<file path="config.mk">
export PLATFORM = ihp-sg13g2
export DESIGN_NAME = uart_rx_fifo
export DESIGN_NICKNAME = d
export VERILOG_FILES = /design/src/rtl/uart_rx_fifo.sv
export SDC_FILE = /design/constraint.sdc
export NUM_CORES = 1
export LEC_CHECK = 0
export BUFFER_PORTS_ARGS = -buffer_cell sg13g2_buf_1
export CAP_MARGIN = 5
export CORE_UTILIZATION = 54
export DETAILED_ROUTE_END_ITERATION = 10
export HOLD_SLACK_MARGIN = 0.05
export PLACE_DENSITY = 0.8
export SETUP_SLACK_MARGIN = 0.2
export SLEW_MARGIN = 25
export SYNTH_ARGS = -nofsm -noshare
export SYNTH_HDL_FRONTEND = slang
export SYNTH_SLANG_ARGS = --single-unit
</file>
<file path="constraint.sdc">
create_clock -name clk -period 1.5 [get_ports clk]
set_clock_uncertainty 0.1 [all_clocks]
set_input_delay 0.3 -clock clk [delete_from_list [all_inputs] [get_ports clk]]
set_output_delay 0.3 -clock clk [all_outputs]
set_load 0.05 [all_outputs]
</file>
<file path="src/rtl/uart_rx_fifo.sv">
`default_nettype none
// ============================================================================
// Module      : uart_rx_fifo
// Description : UART receive byte buffer presenting a first-word-fall-through
//               valid/ready stream, with fill level and drop accounting.
// Revision    : 1.0 - initial release
// ============================================================================
module uart_rx_fifo #(
    parameter int DEPTH = 16,
    parameter int AW    = 4
) (
    input  logic          clk,
    input  logic          rst_n,
    input  logic          rx_valid,
    input  logic [7:0]    rx_data,
    output logic          m_valid,
    output logic [7:0]    m_data,
    input  logic          m_ready,
    output logic [AW:0]   count,
    output logic          full,
    output logic          empty,
    output logic          overflow,
    input  logic          ovf_clear,
    output logic [7:0]    drop_cnt
);

    localparam logic [AW:0] c_depth    = (AW+1)'(DEPTH);
    localparam logic [7:0]  c_drop_max = 8'hFF;

    logic [7:0]    r_mem [DEPTH];
    logic [AW-1:0] r_wr_ptr;
    logic [AW-1:0] r_rd_ptr;
    logic [AW:0]   r_count;
    logic          r_overflow;
    logic [7:0]    r_drop_cnt;

    logic w_full;
    logic w_empty;
    logic w_pop;
    logic w_push;
    logic w_drop;

    assign w_full  = (r_count == c_depth);
    assign w_empty = (r_count == '0);
    assign w_pop   = !w_empty && m_ready;
    // A pop in the same cycle frees a slot, so a full FIFO still accepts.
    assign w_push  = rx_valid && (!w_full || w_pop);
    assign w_drop  = rx_valid && w_full && !w_pop;

    // Storage is deliberately left out of reset.
    always_ff @(posedge clk) begin
        if (w_push) begin
            r_mem[r_wr_ptr] <= rx_data;
        end
    end

    always_ff @(posedge clk or negedge rst_n) begin
        if (!rst_n) begin
            r_wr_ptr <= '0;
            r_rd_ptr <= '0;
            r_count  <= '0;
        end else begin
            if (w_push) begin
                r_wr_ptr <= r_wr_ptr + 1'b1;
            end
            if (w_pop) begin
                r_rd_ptr <= r_rd_ptr + 1'b1;
            end
            if (w_push && !w_pop) begin
                r_count <= r_count + 1'b1;
            end else if (w_pop && !w_push) begin
                r_count <= r_count - 1'b1;
            end
        end
    end

    // A drop in the same cycle as a clear restarts the tally at one.
    always_ff @(posedge clk or negedge rst_n) begin
        if (!rst_n) begin
            r_overflow <= 1'b0;
            r_drop_cnt <= '0;
        end else if (w_drop) begin
            r_overflow <= 1'b1;
            if (ovf_clear) begin
                r_drop_cnt <= 8'd1;
            end else if (r_drop_cnt != c_drop_max) begin
                r_drop_cnt <= r_drop_cnt + 1'b1;
            end
        end else if (ovf_clear) begin
            r_overflow <= 1'b0;
            r_drop_cnt <= '0;
        end
    end

    assign m_valid  = !w_empty;
    assign m_data   = r_mem[r_rd_ptr];
    assign count    = r_count;
    assign full     = w_full;
    assign empty    = w_empty;
    assign overflow = r_overflow;
    assign drop_cnt = r_drop_cnt;

endmodule
`default_nettype wire

</file>
==> results of run 1 <==
==> per-stage QoR <==
stage	area (µm²)	setup slack (ns)	util
after CTS	16800	-0.299	0.695
after floorplan	14500	0.0949	-
after global routing	17400	-0.418	0.721
after detailed placement	14500	0.00479	0.599
after global placement	14500	0.00716	0.599
final	17400	-0.370	0.721
==> power by group <==
group	internal, mW	switching (mW)	total (mW)
registers	7.94	0.769	8.71
clock network	3.18	1.42	4.60
logic	3.70	2.67	6.37
==> worst reg2reg max path, delay by kind of cell (launching register included) <==
family / cells / stage delay (ns)
mux: 1 / 0.19
buf+inv: 6 / 0.56
flops: 1 / 0.18
simple gates: 3 / 0.30
==> sequential cells by signal, summed over array words and instances, names as in the netlist <==
| register | flops |
|---|---|
| r_mem | 128 |
| count | 5 |
| drop_cnt | 8 |
| r_rd_ptr | 4 |
| r_wr_ptr | 4 |
| overflow | 1 |
==> area by class of cell <==
type | count | share of cell area
clock buffer | 49 | 0.0863
clock inverter | 10 | 0.00312
inverter | 10 | 0.00344
multi-input combinational | 325 | 0.303
sequential | 150 | 0.423
tie | 128 | 0.0533
timing repair buffer | 151 | 0.129
==> per-layer routing <==
| metal | vias to the layer above | part of all wire | routed length, µm |
|---|---|---|---|
| Metal1 | 2508 | - | - |
| Metal2 | 2446 | 0.55 | 14900 |
| Metal3 | 208 | 0.39 | 10600 |
| Metal4 | 14 | 0.059 | 1600 |
| Metal5 | - | 0.0015 | 41 |
==> what timing repair did <==
item                                    in CTS  in global routing
pin swaps                                   20                 27
setup buffers                               35                 25
endpoints found under the hold margin        3                  0
hold buffers                                 1                  0
gates resized for setup                     41                 50
endpoints found under the setup margin     127                151
==> path summary, 6_finish.rpt <==
check | cells after the start | slack (ns) | startpoint | endpoint
max in group asynchronous | 2 | 0.81 | rst_n | count[1]
min in group asynchronous | 1 | 0.18 | rst_n | count[4]
worst min-delay path | 2 | 0.10 | rx_data[4] | r_mem[2][4]
worst max-delay path | 5 | -0.37 | r_rd_ptr[0] | m_data[6]
worst max register to register | 10 | 0.05 | count[1] | drop_cnt[3]
worst min register to register | 2 | 0.20 | overflow | overflow
==> layout by cell type, fill, tap and decap left out, drive strengths merged <==
master,count
nor2,28
nand2,27
nor2b,9
nand2b,3
dfrbpq,150
mux2,142
nor3,11
buf,199
xor2,2
and2,2
a21oi,6
xnor2,8
a22oi,9
o21ai,8
inv,20
or4,1
tiehi,128
nor4,4
nand3b,1
nand4,7
mux4,29
or2,13
dlygate4sd3,1
a21o,2
nand3,13
==> logic make-up (layout without fill, tap and decap cells) <==
kind of cell           Yosys count  in the layout  synth area share
buffers and inverters           64            220            0.0545
XOR/XNOR                        10             10            0.0110
AND/OR/NAND/NOR                119            119            0.0789
multiplexers                   171            171             0.279
other                            1            128          0.000550
flip-flops                     150            150             0.556
AO/OA/AOI/OAI                   25             25            0.0199
==> metrics.md, run 1 <==
| Metric | Value |
|---|---|
| Run status | complete, but fails checks |
| Failing checks | fanout limit, setup timing |
| Warnings, synthesis | 1 |
| Number of max-slew violations in the final report | 0 |
| Worst Path Required | 1.10 ns |
| Starting density of the core | 0.546 |
| Remaining design rule violation count | 0 |
| Delay of the slowest cell on the worst path | 0.25 ns |
| Cell chain of the critical path | buf_8 -> mux4_1 -> a22oi_1 -> nand3_1 -> buf_8 |
| Placeable Area | 24,200 µm² |
| Final wirelength | 27,200 µm |
| WL/cell | 33.0 µm |
| Filler-free cell count of the finished design | 823 |
| Signed area change from the synthesized netlist to the final layout | 31.9% |
| Vias/cell | 6.29 |
| Power density over the cells | 1130 nW/µm² |
| Routability cong. | 0.523 |
| #FFs+latches synth | 150 |
| Synth cell count leaders | 150 x dfrbpq_1, 142 x mux2_1, 29 x mux4_1 |
| Number of filler cells placed in the layout | 895 |
| TritonCTS clock tree | built |
| Metal2 usage in global routing | 0.242 |
| Type of the most critical hold path | primary input to flip-flop |
| Metal4 global-route usage | 0.00305 |
| Final total power | 19.7 mW |
| CTS max path bufs | 3 |
| Footprint of the flip-flops and latches | 7360 µm² |
| Full die area | 36,600 µm² |
| Critical path startpoint category | flip-flop |
| Antenna violations before repair | 0 |
| Number of input and output port buffers inserted | 37 |
| Wire length of the first global-routing pass | 38,000 µm |
| Worst path buffer plus inverter count | 2 |
| Kind of end point of the critical path | primary output |
| Placed Instances | 703 |
| Leakage power | 602 nW |
| Largest net degree at the start of global routing | 17 |
| Clock latency reported for the late side of the worst-skew pair | 0.37 ns |
| Overall routing resource usage | 0.0928 |
| Maximum level of the CTS H-tree | 5 |
| Fraction of post-synthesis cell area in the top cell type by area | 0.556 |
| CP max FO | 5 |
| Overflow left after global routing | 0 |
| Fraction of final layout cells with drive strength greater than 1 | 0.219 |
| Post-layout minimum cycle time | 1.87 ns |
| CTS buffer count | 49 |
| Top Ports | 38 |
| Synthesized instance count | 540 |
| VDD IR max | 10,800 µV |
| Share of the yosys chip area belonging to registers | 0.556 |
| Top cells by area in the synthesized netlist | dfrbpq_1 56%, mux2_1 20%, mux4_1 8.4% |
| Site Rows | 41 |
| Clock transition at path regs | 0.03 ns |
| Final setup TNS | -2.34 ns |
| Library cell occupying the most area in the post-synthesis netlist | dfrbpq_1 |
| Top flip-flop cell by instance count after synthesis | dfrbpq_1 |
| Vias after detailed routing | 5,176 |
| Vias in the first global route | 5,280 |
| Class of the most critical setup path | flip-flop to primary output |
| Critical path data arrival time | 1.47 ns |
| Ant diodes | 0 |
| Slew HR | 0.893 |
| HPWL Detailed | 16,800 µm |
| Number of library cell types mapped by synthesis | 33 |
| Number of nets at the end of the flow | 828 |
| Busiest layer in global routing | Metal2 |
| Leading cell type by number of instances after synthesis | dfrbpq_1 |
| DIE WIDTH | 191 µm |
| Buffer cell driving the clock tree root | buf_8 |
| Total count of hold-check failures in the final report | 0 |
| Number of max-cap violations | 0 |
| Setup-violating endpoint count in the final report | 9 |
| Part of the cycle the worst path needs | 1.25 |
| Top cell by count, worst path | buf_8 |
| Multi-input logic area | 5270 µm² |
| Pin slew with the least headroom to its limit | 0.268 ns |
| Critical Path Slowest Stage Cell | mux4_1 |
| Synthesized area divided by synthesized cell count | 24.5 µm² |
| Max-fanout violation count | 1 |
| CTS sink cnt | 150 |
| Die height | 191 µm |
| 1st-pass router iterations | 4 |
| DRC violation total after the first TritonRoute iteration | 379 |
| Kind of cell with the highest combined delay on the critical path | buffers and inverters |
| Detail Route Antenna Nets | 0 |
| Routing usage on Metal3 | 0.137 |
| Post-synthesis instance area | 13,200 µm² |
| Fmax | 0.535 GHz |
| TAP cells | 0 |
| RSZ-0062 raised after global routing | true |
| Worst slack on hold paths | 0.103 ns |
| Worst Slack Setup Final | -0.370 ns |
Note: power is estimated with default switching activity, not from simulation.
==> run 2: changes to the inputs <==
CAP_MARGIN = unset   (was 5)
SETUP_SLACK_MARGIN = 0.3   (was 0.2)
==> run 2 against run 1 <==
Against the previous run:
- the run still ends with fanout limit, setup timing unresolved
- fmax is 3.4% higher
- first-iteration DRC count is 22% higher
- power is 0.93% higher
- core utilization is 1.1 points higher
- clock power is 2% higher
- highest routed layer is now Metal4
==> metrics.md, run 2 (same netlist as run 1, synthesis figures left out) <==
| Metric | Value |
|---|---|
| Slew HR | 0.875 (-0.0181) |
| Remaining design rule violation count | 0 (unchanged) |
| Fmax | 0.553 GHz (+3.4%) |
| Worst flop-to-flop path startpoint | count[2] |
| Worst slack on hold paths | 0.0835 ns (-0.0195 ns) |
| Part of the cycle the worst path needs | 1.20 (-0.0415) |
| Metal2 wire length | 15,600 µm (+4.1%) |
| Largest net degree at the start of global routing | 17 (unchanged) |
| Fraction of final layout cells with drive strength greater than 1 | 0.246 (+0.0268) |
| Highest layer used for signal routing | Metal4 |
| Delay of the slowest cell on the worst path | 0.25 ns (about the same) |
| Overflow left after global routing | 0 (unchanged) |
| Detail Route Antenna Nets | 0 (unchanged) |
| Number of max-slew violations in the final report | 0 (unchanged) |
| DIE WIDTH | 191 µm (unchanged) |
| Pin slew with the least headroom to its limit | 0.314 ns (+0.0454 ns) |
| Type of the most critical hold path | primary input to flip-flop |
| Critical path startpoint category | flip-flop |
| Maximum level of the CTS H-tree | 5 (unchanged) |
| Cell chain of the critical path | buf_8 -> mux4_1 -> a22oi_1 -> nand3_1 -> buf_8 |
| Vias in the first global route | 5,427 (+2.8%) |
| Failing checks | fanout limit, setup timing |
| Placed Instances | 705 (+0.28%) |
| Number of nets at the end of the flow | 848 (+2.4%) |
| Run status | complete, but fails checks |
| CTS sink cnt | 150 (unchanged) |
| CTS max path bufs | 3 (unchanged) |
| TritonCTS clock tree | built |
| Die height | 191 µm (unchanged) |
| Clock latency reported for the late side of the worst-skew pair | 0.37 ns (about the same) |
| Max reg flops | 128 (unchanged) |
| Worst Path Required | 1.10 ns (about the same) |
| Kind of end point of the critical path | primary output |
| WL/cell | 33.5 µm (+1.5%) |
| Start point of the worst min-delay path | rx_data[1] |
| Critical Path Slowest Stage Cell | mux4_1 |
| HPWL Detailed | 16,500 µm (-2.2%) |
| VDD IR max | 9230 µV (-14%) |
| Metal4 Wirelength | 1790 µm (+12%) |
| Hold depth | 2 (unchanged) |
| Reg-to-reg setup timing slack | -0.16 ns (-0.21 ns) |
| Worst reg2reg path endpoint | count[0] |
| Antenna violations before repair | 0 (unchanged) |
| Instance area after placement | 14,500 µm² (+0.12%) |
| Signed area change from the synthesized netlist to the final layout | 34.0% |
| Routed length on Metal3 | 10,900 µm (+3.1%) |
| Most common cell after layout, fill and taps aside | mux2_1 |
| Class of the most critical setup path | flip-flop to primary output |
| CP max FO | 4 (-1) |
| Leakage power | 591 nW (-1.8%) |
| DRC violation total after the first TritonRoute iteration | 461 (+22%) |
| Cell area after layout | 17,700 µm² (+1.6%) |
| Critical path data arrival time | 1.41 ns (-0.06 ns) |
| Ant diodes | 0 (unchanged) |
| Power density over the cells | 1120 nW/µm² (-0.63%) |
| Kind of cell with the highest combined delay on the critical path | buffers and inverters |
| Wire length of the first global-routing pass | 40,700 µm (+7.2%) |
| Setup-violating endpoint count in the final report | 11 (+2) |
| Top Ports | 38 (unchanged) |
| Worst path buffer plus inverter count | 2 (unchanged) |
| Number of filler cells placed in the layout | 868 (-3.0%) |
| Overall routing resource usage | 0.100 (+0.00731) |
| CTS buffer count | 49 (unchanged) |
| Top cell by count, worst path | buf_8 |
| TAP cells | 0 (unchanged) |
| Clock transition at path regs | 0.03 ns (about the same) |
| Number of input and output port buffers inserted | 37 (unchanged) |
| Routability cong. | 0.523 (about the same) |
| Worst Slack Setup Final | -0.307 ns (+0.0622 ns) |
| Number of cells on the worst reg-to-reg path | 15 (+5) |
| Vias/cell | 6.36 (+1.2%) |
| Vias after detailed routing | 5,363 (+3.6%) |
| 1st-pass router iterations | 4 (unchanged) |
| Final wirelength | 28,200 µm (+4.0%) |
| Buffer cell driving the clock tree root | buf_8 |
| Final total power | 19.9 mW (+0.93%) |
| Site Rows | 41 (unchanged) |
| RSZ-0062 raised after global routing | true |
| Endpoint of the worst hold path | r_mem[0][1] |
| Placeable Area | 24,200 µm² (unchanged) |
| Number of max-cap violations | 0 (unchanged) |
| Full die area | 36,600 µm² (unchanged) |
| Starting density of the core | 0.546 (unchanged) |
| Post-layout minimum cycle time | 1.81 ns (-0.0622 ns) |
| Post-placement worst setup slack | -0.0589 ns (-0.0637 ns) |
| Total count of hold-check failures in the final report | 0 (unchanged) |
| Filler-free cell count of the finished design | 843 (+2.4%) |
| Max-fanout violation count | 1 (unchanged) |
| Commonest cells after routing, fill and taps aside | 142 x mux2_1, 141 x dfrbpq_1, 128 x tiehi |
| Register with the highest flop count | r_mem |
run 2: changes by cell type in the layout (fill, tap and decap cells not counted), moves of 2 or more:
cell	delta
nand2_1	-2
nand2_2	+2
nor2_2	+3
nor2_1	-3
buf_16	-3
buf_8	+11
buf_4	+2
buf_2	+9
run 2: stage by stage:
stage / setup TNS (ns) / util
final: -2.27 / 0.732
after global routing: -3.13 / 0.732
after CTS: -1.96 / 0.715
after detailed placement: -0.0838 / 0.600
after global placement: -0.0717 / 0.600
after floorplan: 0 / -
run 2: final cells by class:
class	count	area (µm²)	area share
tie cells	128	929	0.0525
repair buffers	171	2480	0.140
flip-flops and latches	150	7360	0.416
inverters	10	59.9	0.00338
multi-input cells	325	5300	0.300
clock buffers	49	1500	0.0850
clock inverters	10	54.4	0.00308
run 2: power by group:
part           internal [mW]  switching, mW  total [mW]
Clock                   3.18           1.48        4.67
Combinational           3.77           2.70        6.47
Sequential              7.94          0.784        8.72
Total                   14.9           4.96        19.9
run 2: worst max-delay path by stage:
stage                 from   endpoint  slack [ns]  depth (start not counted)
4_1_cts        r_rd_ptr[0]  m_data[6]       -0.27                          5
5_1_grt        r_rd_ptr[2]  m_data[6]       -0.39                          6
3_5_place_dp   r_rd_ptr[0]  m_data[6]       -0.06                          5
2_1_floorplan     count[0]    m_valid        0.09                          5
6_report       r_rd_ptr[0]  m_data[6]       -0.31                          5
3_3_place_gp   r_rd_ptr[0]  m_data[6]       -0.05                          5
run 2: metal layers:
metal	up-vias	GRT usage
Metal1	2541	-
Metal5	-	0
Metal2	2563	0.269
Metal3	259	0.140
Metal4	0	0.00658
run 2: repair_timing:
item | in CTS | in global routing
hold buffers | 1 | 0
setup buffers | 61 | 17
cloned | 0 | 0
endpoints found under the hold margin | 3 | 0
pin swaps | 28 | 23
endpoints found under the setup margin | 161 | 166
resized for setup | 84 | 44
==> run 3: changes to the inputs <==
SKIP_LAST_GASP = 1   (was unset)
==> run 3 against run 2 <==
Against the previous run:
- the run still ends with fanout limit, setup timing unresolved
- hold slack better by 0.0033 ns
- largest power group unchanged
- core utilization is 0.64 points higher
- power is 0.94% higher
- die area stayed put
- critical path type unchanged
- critical path depth stayed put
- sequential power hardly changed
- final cell count stayed put
- sequential cell count stayed put
==> metrics.md, run 3 (same netlist as run 1, synthesis figures left out) <==
| Metric | Value |
|---|---|
| Run status | complete, but fails checks |
| Failing checks | fanout limit, setup timing |
| TAP cells | 0 (unchanged) |
| Number of max-slew violations in the final report | 0 (unchanged) |
| RSZ-0062 raised after global routing | true |
| Detail Route Antenna Nets | 0 (unchanged) |
| 1st-pass router iterations | 4 (unchanged) |
| Routed length on Metal3 | 11,000 µm (+0.57%) |
| Final wirelength | 29,400 µm (+4.2%) |
| CTS buffer count | 49 (unchanged) |
| Number of cells on the worst reg-to-reg path | 15 (unchanged) |
| Wire length of the first global-routing pass | 39,900 µm (-2.1%) |
| Vias after detailed routing | 5,392 (+0.54%) |
| Starting density of the core | 0.546 (unchanged) |
| Setup-violating endpoint count in the final report | 14 (+3) |
| Total count of hold-check failures in the final report | 0 (unchanged) |
| Kind of end point of the critical path | primary output |
| Critical path startpoint category | flip-flop |
| Full die area | 36,600 µm² (unchanged) |
| Worst flop-to-flop path startpoint | count[1] |
| Placeable Area | 24,200 µm² (unchanged) |
| Number of input and output port buffers inserted | 37 (unchanged) |
| DIE WIDTH | 191 µm (unchanged) |
| Remaining design rule violation count | 0 (unchanged) |
| Die height | 191 µm (unchanged) |
| Register with the highest flop count | r_mem |
| Leakage power | 584 nW (-1.2%) |
| Top cell by count, worst path | buf_8 |
| Fraction of final layout cells with drive strength greater than 1 | 0.248 (+0.00237) |
| Max reg flops | 128 (unchanged) |
| Final total power | 20.0 mW (+0.94%) |
| Number of filler cells placed in the layout | 865 (-0.35%) |
| Signed area change from the synthesized netlist to the final layout | 35.2% |
| Instance area after placement | 14,500 µm² (unchanged) |
| Worst setup path start | r_rd_ptr[0] |
| Pin slew with the least headroom to its limit | 0.304 ns (-0.00931 ns) |
| Largest net degree at the start of global routing | 17 (unchanged) |
| Ant diodes | 0 (unchanged) |
| Commonest cells after routing, fill and taps aside | 142 x mux2_1, 142 x dfrbpq_1, 128 x tiehi |
| WL/cell | 34.9 µm (+4.2%) |
| CTS sink cnt | 150 (unchanged) |
| Worst reg2reg path endpoint | count[0] |
| DRC violation total after the first TritonRoute iteration | 479 (+3.9%) |
| Filler-free cell count of the finished design | 843 (unchanged) |
| CP max FO | 4 (unchanged) |
| Metal4 Wirelength | 1890 µm (+5.8%) |
| Fmax | 0.553 GHz (about the same) |
| Max-fanout violation count | 1 (unchanged) |
| CTS max path bufs | 3 (unchanged) |
| Buffer cell driving the clock tree root | buf_8 |
| Vias in the first global route | 5,380 (-0.87%) |
| Site Rows | 41 (unchanged) |
| VDD IR max | 14,800 µV (+61%) |
| Worst Path Required | 1.10 ns (about the same) |
| Worst path buffer plus inverter count | 2 (unchanged) |
| Worst slack on hold paths | 0.0867 ns (+0.00325 ns) |
| Clock latency reported for the late side of the worst-skew pair | 0.38 ns (about the same) |
| Routability cong. | 0.523 (unchanged) |
| Vias/cell | 6.40 (+0.54%) |
| Antenna violations before repair | 0 (unchanged) |
| Overall routing resource usage | 0.0975 (-0.00260) |
| Reg-to-reg setup timing slack | -0.07 ns (+0.09 ns) |
| HPWL Detailed | 16,500 µm (unchanged) |
| Critical Path Slowest Stage Cell | dfrbpq_2 |
| Clock transition at path regs | 0.03 ns (about the same) |
| Slew HR | 0.879 (+0.00371) |
| Cell area after layout | 17,900 µm² (+0.87%) |
| Power density over the cells | 1120 nW/µm² (about the same) |
| TritonCTS clock tree | built |
| Part of the cycle the worst path needs | 1.21 (about the same) |
| Maximum level of the CTS H-tree | 5 (unchanged) |
| Delay of the slowest cell on the worst path | 0.24 ns (about the same) |
| Post-layout minimum cycle time | 1.81 ns (+0.00145 ns) |
| Worst Slack Setup Final | -0.309 ns (-0.00145 ns) |
| Crit path to | m_data[6] |
| Metal2 wire length | 16,600 µm (+6.4%) |
| Critical path data arrival time | 1.41 ns (about the same) |
| Crit. path cell count | 5 (unchanged) |
| Class of the most critical setup path | flip-flop to primary output |
| Cell chain of the critical path | buf_8 -> mux4_1 -> a22oi_1 -> nand3_1 -> buf_8 |
| Type of the most critical hold path | primary input to flip-flop |
| Number of nets at the end of the flow | 848 (unchanged) |
| End-of-flow core utilization | 0.738 (+0.00638) |
| Top Ports | 38 (unchanged) |
| Placed Instances | 705 (unchanged) |
| Number of max-cap violations | 0 (unchanged) |
| Overflow left after global routing | 0 (unchanged) |
| Kind of cell with the highest combined delay on the critical path | buffers and inverters |
==> run 3: layer usage <==
metal	GRT usage	part of all wire	vias up
Metal2	0.261	0.56	2610
Metal1	-	-	2551
Metal3	0.136	0.37	220
Metal4	0.00658	0.064	11
Metal5	0	0.0011	-
==> run 3: power breakdown <==
| part | internal, mW | switching [mW] |
|---|---|---|
| Combinational | 3.87 | 2.73 |
| Sequential | 7.94 | 0.814 |
| Clock | 3.18 | 1.51 |
| Total | 15.0 | 5.05 |
==> run 3: how the worst min path moves through the flow <==
stage                           start           to  cells past startpoint
after floorplan           r_wr_ptr[0]  r_wr_ptr[0]                      1
final                      rx_data[1]  r_mem[0][1]                      2
after global placement       overflow     overflow                      2
after CTS                  rx_data[6]  r_mem[3][6]                      2
after detailed placement  r_wr_ptr[0]  r_wr_ptr[0]                      1
after global routing       rx_data[6]  r_mem[1][6]                      2
==> run 3: cell type report <==
class	count	area (µm²)	share of cell area
Multi-Input combinational cell	325	5320	0.298
Clock inverter	10	54.4	0.00305
Timing Repair Buffer	171	2620	0.147
Clock buffer	49	1500	0.0843
Sequential cell	150	7360	0.412
Tie cell	128	929	0.0520
Inverter	10	61.7	0.00346
==> run 3: worst register-to-register path, stage by stage (launching register included) <==
cell	delay, ns
dfrbpq_2	0.19
or4_1	0.26
nor2_2	0.09
buf_1	0.08
buf_1	0.07
buf_1	0.06
buf_1	0.07
buf_1	0.07
buf_1	0.06
buf_1	0.06
buf_1	0.06
buf_1	0.06
buf_1	0.06
buf_1	0.07
nor3_2	0.03
nor2_2	0.05
==> run 3: repair_timing <==
action | in CTS | in global routing
resized for setup | 76 | 67
setup buffers | 61 | 17
gates cloned | 0 | 0
endpoints found under the hold margin | 3 | 0
hold buffers | 1 | 0
setup endpoints to repair | 161 | 170
pin swaps | 26 | 26
==> run 3: through the flow <==
step                setup slack [ns]  TNS (ns)
floorplan                     0.0949         0
finish                        -0.309     -2.29
CTS                           -0.272     -1.96
detailed placement           -0.0589   -0.0838
global route                  -0.349     -3.67
global placement             -0.0451   -0.0717
